## src/rtl/io_bus_arbiter_pkg.sv

```systemverilog
// Shared types and constants for the two-master IO bus arbiter.
// Holds the FSM state encoding, IO register map and default widths.
package io_arb_pkg;

    typedef enum logic [1:0] {ST_IDLE, ST_ACCESS, ST_DONE} arb_state_t;

    localparam logic [1:0] IO_STATUS = 2'b00;
    localparam logic [1:0] IO_LED    = 2'b01;
    localparam logic [1:0] IO_SW_LO  = 2'b10;
    localparam logic [1:0] IO_SW_HI  = 2'b11;

    localparam int ADDR_W_DEF  = 2;
    localparam int WDATA_W_DEF = 12;
    localparam int RDATA_W_DEF = 32;

    // Per-master strobe vector: bit idx set when en is high.
    function automatic logic [1:0] onehot2(input logic en, input logic idx);
        logic [1:0] v;
        v = 2'b00;
        if (en) v[idx] = 1'b1;
        return v;
    endfunction

endpackage

```

## src/rtl/io_bus_arbiter_if.sv

```systemverilog
// Bundle of both master handshakes plus the IO peripheral port.
// arb is the arbiter view; master and slave are the two sides it connects.
interface io_bus_arbiter_if #(
    parameter int ADDR_W  = 2,
    parameter int WDATA_W = 12,
    parameter int RDATA_W = 32
);
    logic               m0_req,   m1_req;
    logic               m0_we,    m1_we;
    logic [ADDR_W-1:0]  m0_addr,  m1_addr;
    logic [WDATA_W-1:0] m0_wdata, m1_wdata;
    logic               m0_gnt,   m1_gnt;
    logic               m0_done,  m1_done;
    logic [RDATA_W-1:0] rdata;

    logic               pread;
    logic               pwrite;
    logic [ADDR_W-1:0]  addr;
    logic [WDATA_W-1:0] pwritedata;
    logic [RDATA_W-1:0] preaddata;

    modport arb (
        input  m0_req, m1_req, m0_we, m1_we, m0_addr, m1_addr, m0_wdata, m1_wdata,
        output m0_gnt, m1_gnt, m0_done, m1_done, rdata,
        output pread, pwrite, addr, pwritedata,
        input  preaddata
    );

    modport master (
        output m0_req, m1_req, m0_we, m1_we, m0_addr, m1_addr, m0_wdata, m1_wdata,
        input  m0_gnt, m1_gnt, m0_done, m1_done, rdata
    );

    modport slave (
        input  pread, pwrite, addr, pwritedata,
        output preaddata
    );
endinterface

```

## src/rtl/io_bus_arbiter_rr_pick.sv

```systemverilog
// Combinational two-requester picker: round-robin on last_owner or fixed m0 priority.
// Kept separate so a wider N-master version can slot in later.
import io_arb_pkg::*;

module rr_pick (
    input  logic [1:0] req,
    input  logic       last_owner,
    input  logic       fair,
    output logic       valid,
    output logic       winner
);
    always_comb begin
        valid  = |req;
        winner = 1'b0;
        if (req == 2'b10)
            winner = 1'b1;
        else if (req == 2'b11)
            winner = fair ? ~last_owner : 1'b0;
    end
endmodule

```

## src/rtl/io_bus_arbiter.sv

```systemverilog
// Serialises two masters onto the single IO peripheral port with an IDLE/ACCESS/DONE FSM.
// Request fields are latched at acceptance; all outputs come from registers or state/owner.
import io_arb_pkg::*;

module io_bus_arbiter #(
    parameter int ADDR_W     = ADDR_W_DEF,
    parameter int WDATA_W    = WDATA_W_DEF,
    parameter int RDATA_W    = RDATA_W_DEF,
    parameter int ACC_CYCLES = 1,
    parameter bit FAIR       = 1'b1
) (
    input  logic           clk,
    input  logic           reset,
    io_bus_arbiter_if.arb  bus
);
    localparam int CNT_W = (ACC_CYCLES > 1) ? $clog2(ACC_CYCLES) : 1;

    typedef struct packed {
        logic               we;
        logic [ADDR_W-1:0]  addr;
        logic [WDATA_W-1:0] wdata;
    } acc_t;

    arb_state_t         state;
    logic               owner;
    logic               last_owner;
    logic [CNT_W-1:0]   cnt;
    acc_t               acc_q;
    logic [RDATA_W-1:0] rdata_q;

    logic               pick_valid;
    logic               pick_winner;
    logic [1:0]         gnt_v;
    logic [1:0]         done_v;

    rr_pick u_pick (
        .req        ({bus.m1_req, bus.m0_req}),
        .last_owner (last_owner),
        .fair       (FAIR),
        .valid      (pick_valid),
        .winner     (pick_winner)
    );

    always_ff @(posedge clk) begin
        if (reset) begin
            state      <= ST_IDLE;
            owner      <= 1'b0;
            last_owner <= 1'b1;
            cnt        <= '0;
            acc_q      <= '0;
            rdata_q    <= '0;
        end else begin
            case (state)
                ST_IDLE: begin
                    if (pick_valid) begin
                        owner <= pick_winner;
                        if (pick_winner)
                            acc_q <= '{we: bus.m1_we, addr: bus.m1_addr, wdata: bus.m1_wdata};
                        else
                            acc_q <= '{we: bus.m0_we, addr: bus.m0_addr, wdata: bus.m0_wdata};
                        cnt   <= CNT_W'(ACC_CYCLES - 1);
                        state <= ST_ACCESS;
                    end
                end
                ST_ACCESS: begin
                    if (cnt != '0) begin
                        cnt <= cnt - 1'b1;
                    end else begin
                        if (!acc_q.we) rdata_q <= bus.preaddata;
                        state <= ST_DONE;
                    end
                end
                ST_DONE: begin
                    last_owner <= owner;
                    state      <= ST_IDLE;
                end
                default: state <= ST_IDLE;
            endcase
        end
    end

    // Strobes only exist in ACCESS, so a reset edge clears them immediately.
    assign bus.pread      = (state == ST_ACCESS) && !acc_q.we;
    assign bus.pwrite     = (state == ST_ACCESS) &&  acc_q.we;
    assign bus.addr       = acc_q.addr;
    assign bus.pwritedata = acc_q.wdata;
    assign bus.rdata      = rdata_q;

    assign gnt_v  = onehot2(state != ST_IDLE, owner);
    assign done_v = onehot2(state == ST_DONE, owner);

    assign bus.m0_gnt  = gnt_v[0];
    assign bus.m1_gnt  = gnt_v[1];
    assign bus.m0_done = done_v[0];
    assign bus.m1_done = done_v[1];

endmodule
```

## src/flat_wrapper.sv

```systemverilog
// flat-port wrapper written by rule: the top's interface ports become plain ports
module io_bus_arbiter_flat 
#(
    parameter int ADDR_W     = ADDR_W_DEF,
    parameter int WDATA_W    = WDATA_W_DEF,
    parameter int RDATA_W    = RDATA_W_DEF,
    parameter int ACC_CYCLES = 1,
    parameter bit FAIR       = 1'b1
)
  (clk, reset, bus_m0_req, bus_m1_req, bus_m0_we, bus_m1_we, bus_m0_addr, bus_m1_addr, bus_m0_wdata, bus_m1_wdata, bus_m0_gnt, bus_m1_gnt, bus_m0_done, bus_m1_done, bus_rdata, bus_pread, bus_pwrite, bus_addr, bus_pwritedata, bus_preaddata);
  io_bus_arbiter_if #(.ADDR_W(ADDR_W), .WDATA_W(WDATA_W), .RDATA_W(RDATA_W)) bus_i ();
  input  logic clk;
  input  logic reset;
  input wire logic [$bits(bus_i.m0_req)-1:0] bus_m0_req;
  input wire logic [$bits(bus_i.m1_req)-1:0] bus_m1_req;
  input wire logic [$bits(bus_i.m0_we)-1:0] bus_m0_we;
  input wire logic [$bits(bus_i.m1_we)-1:0] bus_m1_we;
  input wire logic [$bits(bus_i.m0_addr)-1:0] bus_m0_addr;
  input wire logic [$bits(bus_i.m1_addr)-1:0] bus_m1_addr;
  input wire logic [$bits(bus_i.m0_wdata)-1:0] bus_m0_wdata;
  input wire logic [$bits(bus_i.m1_wdata)-1:0] bus_m1_wdata;
  output wire logic [$bits(bus_i.m0_gnt)-1:0] bus_m0_gnt;
  output wire logic [$bits(bus_i.m1_gnt)-1:0] bus_m1_gnt;
  output wire logic [$bits(bus_i.m0_done)-1:0] bus_m0_done;
  output wire logic [$bits(bus_i.m1_done)-1:0] bus_m1_done;
  output wire logic [$bits(bus_i.rdata)-1:0] bus_rdata;
  output wire logic [$bits(bus_i.pread)-1:0] bus_pread;
  output wire logic [$bits(bus_i.pwrite)-1:0] bus_pwrite;
  output wire logic [$bits(bus_i.addr)-1:0] bus_addr;
  output wire logic [$bits(bus_i.pwritedata)-1:0] bus_pwritedata;
  input wire logic [$bits(bus_i.preaddata)-1:0] bus_preaddata;
  assign bus_i.m0_req = bus_m0_req;
  assign bus_i.m1_req = bus_m1_req;
  assign bus_i.m0_we = bus_m0_we;
  assign bus_i.m1_we = bus_m1_we;
  assign bus_i.m0_addr = bus_m0_addr;
  assign bus_i.m1_addr = bus_m1_addr;
  assign bus_i.m0_wdata = bus_m0_wdata;
  assign bus_i.m1_wdata = bus_m1_wdata;
  assign bus_m0_gnt = bus_i.m0_gnt;
  assign bus_m1_gnt = bus_i.m1_gnt;
  assign bus_m0_done = bus_i.m0_done;
  assign bus_m1_done = bus_i.m1_done;
  assign bus_rdata = bus_i.rdata;
  assign bus_pread = bus_i.pread;
  assign bus_pwrite = bus_i.pwrite;
  assign bus_addr = bus_i.addr;
  assign bus_pwritedata = bus_i.pwritedata;
  assign bus_i.preaddata = bus_preaddata;
  io_bus_arbiter #(.ADDR_W(ADDR_W), .WDATA_W(WDATA_W), .RDATA_W(RDATA_W), .ACC_CYCLES(ACC_CYCLES), .FAIR(FAIR)) u_core (.clk(clk), .reset(reset), .bus(bus_i));
endmodule
```

## config.mk

```make
export PLATFORM = asap7
export DESIGN_NAME = io_bus_arbiter_flat
export DESIGN_NICKNAME = d
export VERILOG_FILES = /design/src/rtl/io_bus_arbiter_pkg.sv /design/src/rtl/io_bus_arbiter_if.sv /design/src/rtl/io_bus_arbiter_rr_pick.sv /design/src/rtl/io_bus_arbiter.sv /design/src/flat_wrapper.sv
export SDC_FILE = /design/constraint.sdc
export NUM_CORES = 1
export LEC_CHECK = 0
export BUFFER_PORTS_ARGS = -buffer_cell BUFx4_ASAP7_75t_R
export CORE_MARGIN = 1
export CORE_UTILIZATION = 40
export CORNER = BC
export DETAILED_ROUTE_END_ITERATION = 10
export GPL_TIMING_DRIVEN = 1
export PLACE_DENSITY = 0.76
export SETUP_SLACK_MARGIN = 30.0
export SKIP_LAST_GASP = 1
export SLEW_MARGIN = 5
export SYNTH_ARGS = -nofsm -noshare
export SYNTH_HDL_FRONTEND = slang
export SYNTH_SLANG_ARGS = --single-unit
```

## constraint.sdc

```tcl
# times in ps, capacitances in fF
create_clock -name clk -period 300 [get_ports clk]
set_input_delay 30 -clock clk [delete_from_list [all_inputs] [get_ports clk]]
set_output_delay 30 -clock clk [all_outputs]
set_load 0.5 [all_outputs]
```

## asap7_excerpts/config.mk

```make
# Excerpt of asap7/config.mk
# A value set with ?= is a default, which the design's own settings replace.
export DONT_USE_CELLS          = *x1p*_ASAP7* *xp*_ASAP7*
export DONT_USE_CELLS          += SDF* ICG*
export IO_PLACER_H             ?= M4
export IO_PLACER_V             ?= M5
export MIN_ROUTING_LAYER       ?= M2
export MIN_CLK_ROUTING_LAYER   ?= M4
export MAX_ROUTING_LAYER       ?= M7
```

## asap7_excerpts/tech.lef

```lef
# Excerpt of asap7/lef/asap7_tech_1x_201209.lef
LAYER M1
  TYPE ROUTING ;
  DIRECTION VERTICAL ;
  PITCH 0.036 ;
  WIDTH 0.018 ;
END M1
LAYER M2
  TYPE ROUTING ;
  DIRECTION HORIZONTAL ;
  WIDTH 0.018 ;
  PITCH 0.045 0.036 ;
END M2
LAYER M3
  TYPE ROUTING ;
  DIRECTION VERTICAL ;
  PITCH 0.036 ;
  WIDTH 0.018 ;
END M3
LAYER M4
  TYPE ROUTING ;
  DIRECTION HORIZONTAL ;
  PITCH 0.048 ;
  WIDTH 0.024 ;
END M4
LAYER M5
  TYPE ROUTING ;
  DIRECTION VERTICAL ;
  PITCH 0.048 ;
  WIDTH 0.024 ;
END M5
LAYER M6
  TYPE ROUTING ;
  DIRECTION HORIZONTAL ;
  PITCH 0.064 ;
  WIDTH 0.032 ;
END M6
LAYER M7
  TYPE ROUTING ;
  DIRECTION VERTICAL ;
  PITCH 0.064 ;
  WIDTH 0.032 ;
  TYPE ROUTING ;
  DIRECTION VERTICAL ;
END M7
# Excerpt of asap7/lef/asap7sc7p5t_28_R_1x_220121a.lef
SITE asap7sc7p5t
  CLASS CORE ;
  SIZE 0.054 BY 0.270 ;
END asap7sc7p5t
```

## asap7_excerpts/setRC.tcl

```tcl
# Excerpt of asap7/setRC.tcl
# Resistance in kohm and capacitance in fF, per um of wire. Final timing uses extracted values instead.
set_layer_rc -layer M2 -resistance 4.62311E-02 -capacitance 1.84542E-01
set_layer_rc -layer M3 -resistance 3.63251E-02 -capacitance 1.53955E-01
set_layer_rc -layer M4 -resistance 2.03083E-02 -capacitance 1.89434E-01
set_layer_rc -layer M5 -resistance 1.93005E-02 -capacitance 1.71593E-01
set_layer_rc -layer M6 -resistance 1.18619E-02 -capacitance 1.76146E-01
set_layer_rc -layer M7 -resistance 1.25311E-02 -capacitance 1.47030E-01
set_wire_rc -signal -resistance 3.23151E-02 -capacitance 1.73323E-01
set_wire_rc -clock -resistance 5.13971E-02 -capacitance 1.44549E-01
```

## asap7_excerpts/cells.lib

```liberty
/* Parts of the Liberty data used for synthesis and timing (excerpt, values as in the source).
   Cells: for some kinds of gate, the type with the most total area after synthesis. Some cells of
   the worst setup path after layout are included. Delay tables are given for some arcs of that
   path. All files have the units and conditions of the first. Everything else is left out. */
/* asap7/lib/NLDM/asap7sc7p5t_INVBUF_RVT_FF_nldm_220122.lib.gz */
library (asap7sc7p5t_INVBUF_RVT_FF_nldm_211120) {
  delay_model : table_lookup;
  capacitive_load_unit (1,ff);
  leakage_power_unit : "1pW";
  time_unit : "1ps";
  voltage_unit : "1V";
  nom_temperature : 0;
  nom_voltage : 0.77;
  operating_conditions (PVT_0P77V_0C) {
    process : 1;
    temperature : 0;
    voltage : 0.77;
  }
  lu_table_template (delay_template_7x7_x1) {
    variable_1 : input_net_transition;
    variable_2 : total_output_net_capacitance;
  }
  cell (BUFx2_ASAP7_75t_R) {
    area : 0.0729;
    leakage_power () {
      value : 86.9786;
    }
    pin (Y) {
      direction : output;
      function : "A";
    }
    pin (A) {
      direction : input;
      capacitance : 0.577042;
    }
  }
  cell (INVx1_ASAP7_75t_R) {
    area : 0.04374;
    leakage_power () {
      value : 32.6162;
    }
    pin (Y) {
      direction : output;
      function : "!A";
      timing () {
        related_pin : "A";
        timing_sense : negative_unate;
        timing_type : combinational;
        cell_rise (delay_template_7x7_x1) {
          index_1 ("5, 10, 20, 40, 80, 160, 320");
          index_2 ("0.72, 1.44, 2.88, 5.76, 11.52, 23.04, 46.08");
          values ( \
            "5.14806, 7.10554, 10.9386, 18.4988, 33.611, 63.8098, 124.057", \
            "6.61307, 8.77241, 12.5882, 20.1878, 35.2695, 65.3812, 125.717", \
            "8.68634, 11.5546, 16.0743, 23.6779, 38.7117, 68.7532, 129.057", \
            "11.5826, 15.3862, 21.4407, 30.6086, 45.8807, 76.0423, 136.01", \
            "15.5679, 20.7902, 28.861, 41.2033, 59.6935, 89.9615, 149.886", \
            "21.3729, 28.3053, 39.0587, 55.8996, 80.5968, 117.616, 178.899", \
            "30.1036, 39.2435, 53.6985, 75.924, 109.691, 159.007, 233.942" \
          );
        }
      }
    }
    pin (A) {
      direction : input;
      capacitance : 0.683716;
    }
  }
}
/* asap7/lib/NLDM/asap7sc7p5t_OA_RVT_FF_nldm_211120.lib.gz */
library (asap7sc7p5t_OA_RVT_FF_nldm_211120) {
  cell (OA211x2_ASAP7_75t_R) {
    area : 0.11664;
    leakage_power () {
      value : 109.87;
    }
    pin (Y) {
      direction : output;
      function : "(A1 * B * C) + (A2 * B * C)";
    }
    pin (A1) {
      direction : input;
      capacitance : 0.541166;
    }
    pin (A2) {
      direction : input;
      capacitance : 0.570419;
    }
    pin (B) {
      direction : input;
      capacitance : 0.437017;
    }
    pin (C) {
      direction : input;
      capacitance : 0.447261;
    }
  }
}
/* asap7/lib/NLDM/asap7sc7p5t_SIMPLE_RVT_FF_nldm_211120.lib.gz */
library (asap7sc7p5t_SIMPLE_RVT_FF_nldm_250407) {
  cell (OR2x2_ASAP7_75t_R) {
    area : 0.08748;
    cell_leakage_power : 106.799;
    leakage_power () {
      value : 106.799;
    }
    pin (Y) {
      direction : output;
      function : "(A) + (B)";
    }
    pin (A) {
      direction : input;
      capacitance : 0.574119;
    }
    pin (B) {
      direction : input;
      capacitance : 0.572042;
    }
  }
}
/* asap7/lib/NLDM/asap7sc7p5t_SEQ_RVT_FF_nldm_220123.lib */
library (asap7sc7p5t_SEQ_RVT_FF_nldm_220123) {
  lu_table_template (delay_template_7x7) {
    variable_1 : input_net_transition;
    variable_2 : total_output_net_capacitance;
  }
  cell (DFFHQNx1_ASAP7_75t_R) {
    area : 0.2916;
    leakage_power () {
      value : 150.698;
    }
    pin (QN) {
      direction : output;
      function : "IQN";
      timing () {
        related_pin : "CLK";
        timing_sense : non_unate;
        timing_type : rising_edge;
        cell_rise (delay_template_7x7) {
          index_1 ("5, 10, 20, 40, 80, 160, 320");
          index_2 ("0.72, 1.44, 2.88, 5.76, 11.52, 23.04, 46.08");
          values ( \
            "33.7549, 37.0862, 42.5329, 51.6495, 67.6078, 98.0141, 158.312", \
            "35.3278, 38.6193, 44.0722, 53.2093, 69.1807, 99.5755, 159.863", \
            "37.8917, 41.225, 46.6707, 55.7888, 71.7458, 102.15, 162.447", \
            "41.5975, 44.9369, 50.3807, 59.4977, 75.4545, 105.863, 166.15", \
            "46.4214, 49.7606, 55.2055, 64.3239, 80.2705, 110.691, 170.977", \
            "52.6827, 56.0193, 61.4665, 70.5944, 86.5556, 116.977, 177.287", \
            "60.1412, 63.481, 68.9239, 78.0464, 94.0076, 124.42, 184.711" \
          );
        }
      }
    }
    pin (CLK) {
      direction : input;
      capacitance : 0.52201;
    }
    pin (D) {
      direction : input;
      capacitance : 0.62135;
    }
    ff (IQN,IQNN) {
      clocked_on : "CLK";
      next_state : "!D";
    }
  }
}
```

# Yosys cells after proc, flatten, opt, wreduce, memory -nomap -nowiden
# Cells that the tools add are included.
dict set report word_totals {
  regBits 52
  in_bits 66
  out_inout_bits 52
  wordCells 45
}
dict set report op_classes {
  add_sub_neg 1
  n_lt_le_gt_ge 2
  eq_ne 6
  muxes 13
  bitwise 3
  n_reduce_logical 12
}
# operator count
set op_table {}
lappend op_table {{$mux W15} 1}
lappend op_table {{$mux W2} 4}
lappend op_table {{$eq A2 B2 Y1 const B} 3}
lappend op_table {{$reduce_and A2 Y1} 3}
lappend op_table {{$mux W1} 5}
lappend op_table {{$pmux W2 S2} 1}
lappend op_table {{$reduce_bool A2 Y1} 2}
lappend op_table {{$logic_and A1 B1 Y1} 3}
lappend op_table {{$not A1 Y1} 3}
lappend op_table {{$reduce_and A3 Y1} 1}
lappend op_table {{$eq A2 B1 Y1 const B} 1}
lappend op_table {{$logic_not A2 Y1} 1}
lappend op_table {{$lt A1 B2 Y1 const B} 1}
lappend op_table {{$ne A2 B1 Y1 const B} 1}
lappend op_table {{$ne A2 B2 Y1 const B} 1}
lappend op_table {{$pmux W1 S2} 1}
lappend op_table {{$reduce_or A2 Y1} 1}
lappend op_table {{$demux W1 S1} 1}
lappend op_table {{$ge A1 B1 Y1 const B} 1}
lappend op_table {{$logic_not A1 Y1} 1}
lappend op_table {{$sub A1 B1 Y1 const B} 1}

# Depth between registers and ports, before layout
dict set report logic_depth {
  depth_word 5
  depth_mapped 5
}

# Modules after synthesis
# A second synthesis with hierarchy kept.
dict set report unflattened {
  hier_cells 320
  hier_area_um2 38.112
}
# module n_inst cells_each area_each_um2 seq_area_each_um2
set modules_own_cells {}
lappend modules_own_cells {io_bus_arbiter 1 316 37.704 14.872}
lappend modules_own_cells {rr_pick 1 4 0.408 0.000}

# Worst setup path before layout
# OpenSTA, ideal clock, no wires.
dict set report synth_timing {
  path_kind {register -> register}
  startpoint {register u_core.state[1]}
  endpoint {register u_core.rdata_q[0], in the netlist u_core.bus.rdata[0]}
  setup_time_ps 15.2
  arrival_ps 147.2
  t_required_ps 284.8
  setup_slack_ps 137.6
  stages_incl_launch_ff 6
  n_path_buf 1
  path_cell_list {DFFHQNx1 > INVx4 > OR3x2 > INVx1 > BUFx3 > OA211x2}
}
dict set report synth_between {
  elab_chain_cells 2
}
# element line_no
set synth_lines {}
lappend synth_lines {{start, declared} io_bus_arbiter.sv:24} ;# arb_state_t state;
lappend synth_lines {{start signal, assigned} io_bus_arbiter.sv:46} ;# state <= ST_IDLE;
lappend synth_lines {{start signal, assigned} io_bus_arbiter.sv:62} ;# state <= ST_ACCESS;
lappend synth_lines {{start signal, assigned} io_bus_arbiter.sv:70} ;# state <= ST_DONE;
lappend synth_lines {{$eq A2 B1 Y1} io_bus_arbiter.sv:53} ;# case (state)
lappend synth_lines {{$reduce_and A3 Y1 (no source line)} n/a}
lappend synth_lines {{end signal, assigned} io_bus_arbiter.sv:69} ;# if (!acc_q.we) rdata_q <= bus.preaddata;
lappend synth_lines {{end, declared} io_bus_arbiter.sv:29} ;# logic [RDATA_W-1:0] rdata_q;
# Every way passes these cells.
# A chain may end at the register's enable or synchronous reset.

# Final worst setup path
dict set report layout_timing {
  startpoint {register u_core.state[1]}
  endpoint {output bus_pread}
}
dict set report layout_between {
  elab_chain_cells 2
}
# element line_no
set layout_lines {}
lappend layout_lines {{$eq A2 B1 Y1} io_bus_arbiter.sv:83} ;# assign bus.pread = (state == ST_ACCESS) && !acc_q.we;
lappend layout_lines {{$logic_and A1 B1 Y1} io_bus_arbiter.sv:83}
lappend layout_lines {{end, declared} flat_wrapper.sv:27} ;# output wire logic [$bits(bus_i.pread)-1:0] bus_pread;
# Every way passes these cells.

# Use of the excerpt's cells after synthesis
# cell count total_area_um2
set synth_cell_usage {}
lappend synth_cell_usage {DFFHQNx1 51 14.872}
lappend synth_cell_usage {OA211x2 47 5.482}
lappend synth_cell_usage {OR2x2 29 2.537}
lappend synth_cell_usage {INVx1 51 2.231}
lappend synth_cell_usage {BUFx2 21 1.531}
lappend synth_cell_usage {{types not in the excerpt (15)} 75 6.780}
lappend synth_cell_usage {total 274 33.432}

# Worst setup path after layout, arc by arc
# Extracted parasitics: loads include the wires, and delays are computed at the effective capacitance, not at the whole load.
dict set report layout_launch {
  path_kind {register -> output}
  launch_clock_arrival_ps 41.7
}
# cell arc edge_in_out wire_delay_in_ps in_slew_ps fanout output_load_fF arc_delay_ps out_arrival_ps
set layout_path_arcs {}
lappend layout_path_arcs {DFFHQNx1 CLK->QN rise->rise 0.0 32.5 5 5.27 56.4 98.1}
lappend layout_path_arcs {INVx4 A->Y rise->fall 0.3 40.5 6 4.06 10.4 108.8}
lappend layout_path_arcs {OR3x2 C->Y fall->fall 0.2 13.9 2 1.43 25.9 135.0}
lappend layout_path_arcs {INVx1 A->Y fall->rise 0.1 10.3 18 13.14 37.8 172.9}
lappend layout_path_arcs {BUFx4 A->Y rise->rise 2.8 85.4 1 0.66 33.2 208.8}
dict set report layout_path_end {
  arrival_ps 208.9
  t_required_ps 270.0
  setup_slack_ps 61.1
}

==> run summary <==
status: finished clean
vias in the first global route: 2605
sw power: 157.6 µW
Simple-Gate Fraction of Synth Area: 18.80%
grt ovf: 0
Wirelength per Cell: 1.638 µm
sequential power share: 49.3%
Pwr Density: 13490 nW/µm²
power consumption: 621.6 µW
Post-route DRC: 0
Post-CTS Hold Buffers: 1
Int Pwr: 464.0 µW
Worst Skew: 3.578 ps
XOR/XNOR Fraction of Synth Area: 0%
worst hold path depth: 3
cell area after synthesis: 33.43 µm²
WP data required: 270 ps
postcts setup bufs: 0
Slew Viols, Final: 0
Synth top area share: 44.48%
CTS clk-pin slew, worst paths: 33 ps
largest net degree at the start of global routing: 34
asr flop ratio synth: 0%
post-route ant nets: 0
reg2reg setup slack: 98 ps
Sw Ratio: 25.35%
Crit Path Class: reg2out
largest family of logic cells by synthesized area: compound AO/OA/AOI/OAI gates
minimum clock period: 238.9 ps
fmax: 4186 MHz
Syn-to-layout area delta: 37.81%
post-route setup TNS: 0 ps
Final WS setup: 61.11 ps
die area: 124.1 µm²
final hold vios: 0
CTS resizes: 0
chip width: 11.14 µm
compound-gate portion of the synthesized area: 22.59%
TritonCTS buffer count: 5
endpoints failing setup: 0
Core Rows: 33
synthesized area per cell: 0.1220 µm²
diodes inserted: 0
FF+latch area: 14.87 µm²
Routability Congestion: 0.5254
final worst path period share: 79.63%
RSZ-0062 raised after global routing: no
fraction of layout instances using a drive strength above 1: 61.66%
IO buf count: 117
CTS max path bufs: 2
Comb pwr share: 29.6%
nature of the critical path endpoint: output port
Layout Utilization: 57.00%
Max Cap Violations: 0
ranking of synthesized cells by area: DFFHQNx1 (44%), OA211x2 (16%), OR2x2 (7.6%)
synthesized flop and latch total: 51
Slew HR: 59.41%
Detailed Place HPWL: 564.7 µm
Seq/Total Area, Yosys: 44.48%
chip height: 11.14 µm
H-tree levels: 2
clk sink count: 51
Ports: 118
clk root buf: BUFx2
DR vias/cell: 5.886
TritonRoute pass-1 iters: 2
Fill cells: 438
Skew-Pair Late Insertion Delay: 42 ps
CP Launch Type: flop
synth warn: 1
DR vias: 2584
CTS tree: done
Register-to-Register Path Depth: 5
adder-cell share of the synthesized area: 0%
critical path arrival: 209 ps
Post-synth top cells: DFFHQNx1 (51), INVx1 (51), OA211x2 (47)
first-pass GRT wire length: 1166 µm
worst vdd ir: 2.773 mV
layout net count: 439
syn nets: 340
Slew @ Worst Pin: 129.9 ps
Cells after Synth: 274
Post-Place Worst Slack: 102.0 ps
post-synth top area cell: DFFHQNx1
Initial Utilization: 41.36%
initial DRC count: 77
worst-path maximum fanout: 18
Hold WC Path Type: in2reg
clock network power share: 21.1%
Primary FF master, synth: DFFHQNx1
CORE AREA: 80.83 µm²
Yosys cell types: 20
footprint of the multi-input gates: 13.84 µm²
Leak: 31.15 nW
total track usage: 7.300%
final wirelength: 719 µm
[routing by layer]
layer | global-route usage, % | routed length, µm | vias up
M3 | 13.78 | 320 | 175
M7 | 0 | 0 | -
M4 | 3.005 | 63 | 78
M5 | 4.410 | 71 | 0
M2 | 14.76 | 263 | 1272
M1 | - | - | 1059
M6 | 0 | 0 | 0
[critical path, stage by stage (launching register included)]
cell	delay [ps]
DFFHQNx1	56
INVx4	10
OR3x2	26
INVx1	38
BUFx4	33
[cells by family (layout without fill, tap and decap cells)]
kind of cell           after synthesis  after routing
and+or+nand+nor                     71             71
DFF                                 51             51
buffers and inverters               83            182
AOI/OAI and AO/OA                   69             69
[cell usage in the layout, fill, tap and decap left out, types with 2 or more instances in the layout]
| cell | count |
|---|---|
| BUFx4 | 117 |
| INVx1 | 51 |
| DFFHQNx1 | 51 |
| OA211x2 | 47 |
| OR2x2 | 29 |
| NAND2x1 | 16 |
| AND2x2 | 16 |
| AO21x1 | 15 |
| BUFx2 | 6 |
| AND3x1 | 4 |
| OA21x2 | 4 |
| BUFx3 | 4 |
| NOR2x1 | 2 |
| OAI21x1 | 2 |
| OR2x4 | 2 |
[sequential cells by signal (all words and copies together) (netlist names)]
name / flops
u_core.state: 2
u_core.last_owner: 1
u_core.bus.pwritedata: 12
u_core.bus.rdata: 32
u_core.acc_q: 1
u_core.bus.addr: 2
u_core.owner: 1
[worst paths after layout]
check                                                       start                                 to
worst max-delay path                 u_core.state[1]$_SDFFE_PP0P_                          bus_pread
worst max register to register       u_core.state[1]$_SDFFE_PP0P_  u_core.bus.rdata[27]$_SDFFE_PP0P_
worst min register to register  u_core.bus.rdata[28]$_SDFFE_PP0P_  u_core.bus.rdata[28]$_SDFFE_PP0P_
worst min-delay path                                        reset       u_core.state[0]$_SDFFE_PP0P_
[per-stage QoR]
step,instances,hold slack [ps],area (µm²)
2_1_floorplan,274,26.40,33.43
3_3_place_gp,431,44.02,45.30
3_5_place_dp,431,44.46,45.30
4_1_cts,439,6.796,46.07
5_1_grt,439,6.406,46.07
6_report,439,8.723,46.07
[power by group through the flow]
| stage | combinational (mW) | sequential, mW | clock, mW |
|---|---|---|---|
| CTS | 0.186 | 0.307 | 0.134 |
| global placement | 0.184 | 0.316 | 0 |
| detailed placement | 0.185 | 0.316 | 0 |
| finish | 0.184 | 0.306 | 0.131 |
| floorplan | 0.112 | 0.315 | 0 |
| global route | 0.193 | 0.308 | 0.139 |
[layout make-up]
class	count	area share, %
timing repair buffer	122	26.84
clock buffer	6	1.297
inverter	53	5.158
clock inverter	1	0.2215
tap	66	4.177
sequential	51	32.28
multi-input combinational	140	30.03
Power figures use the tool's default switching activity.
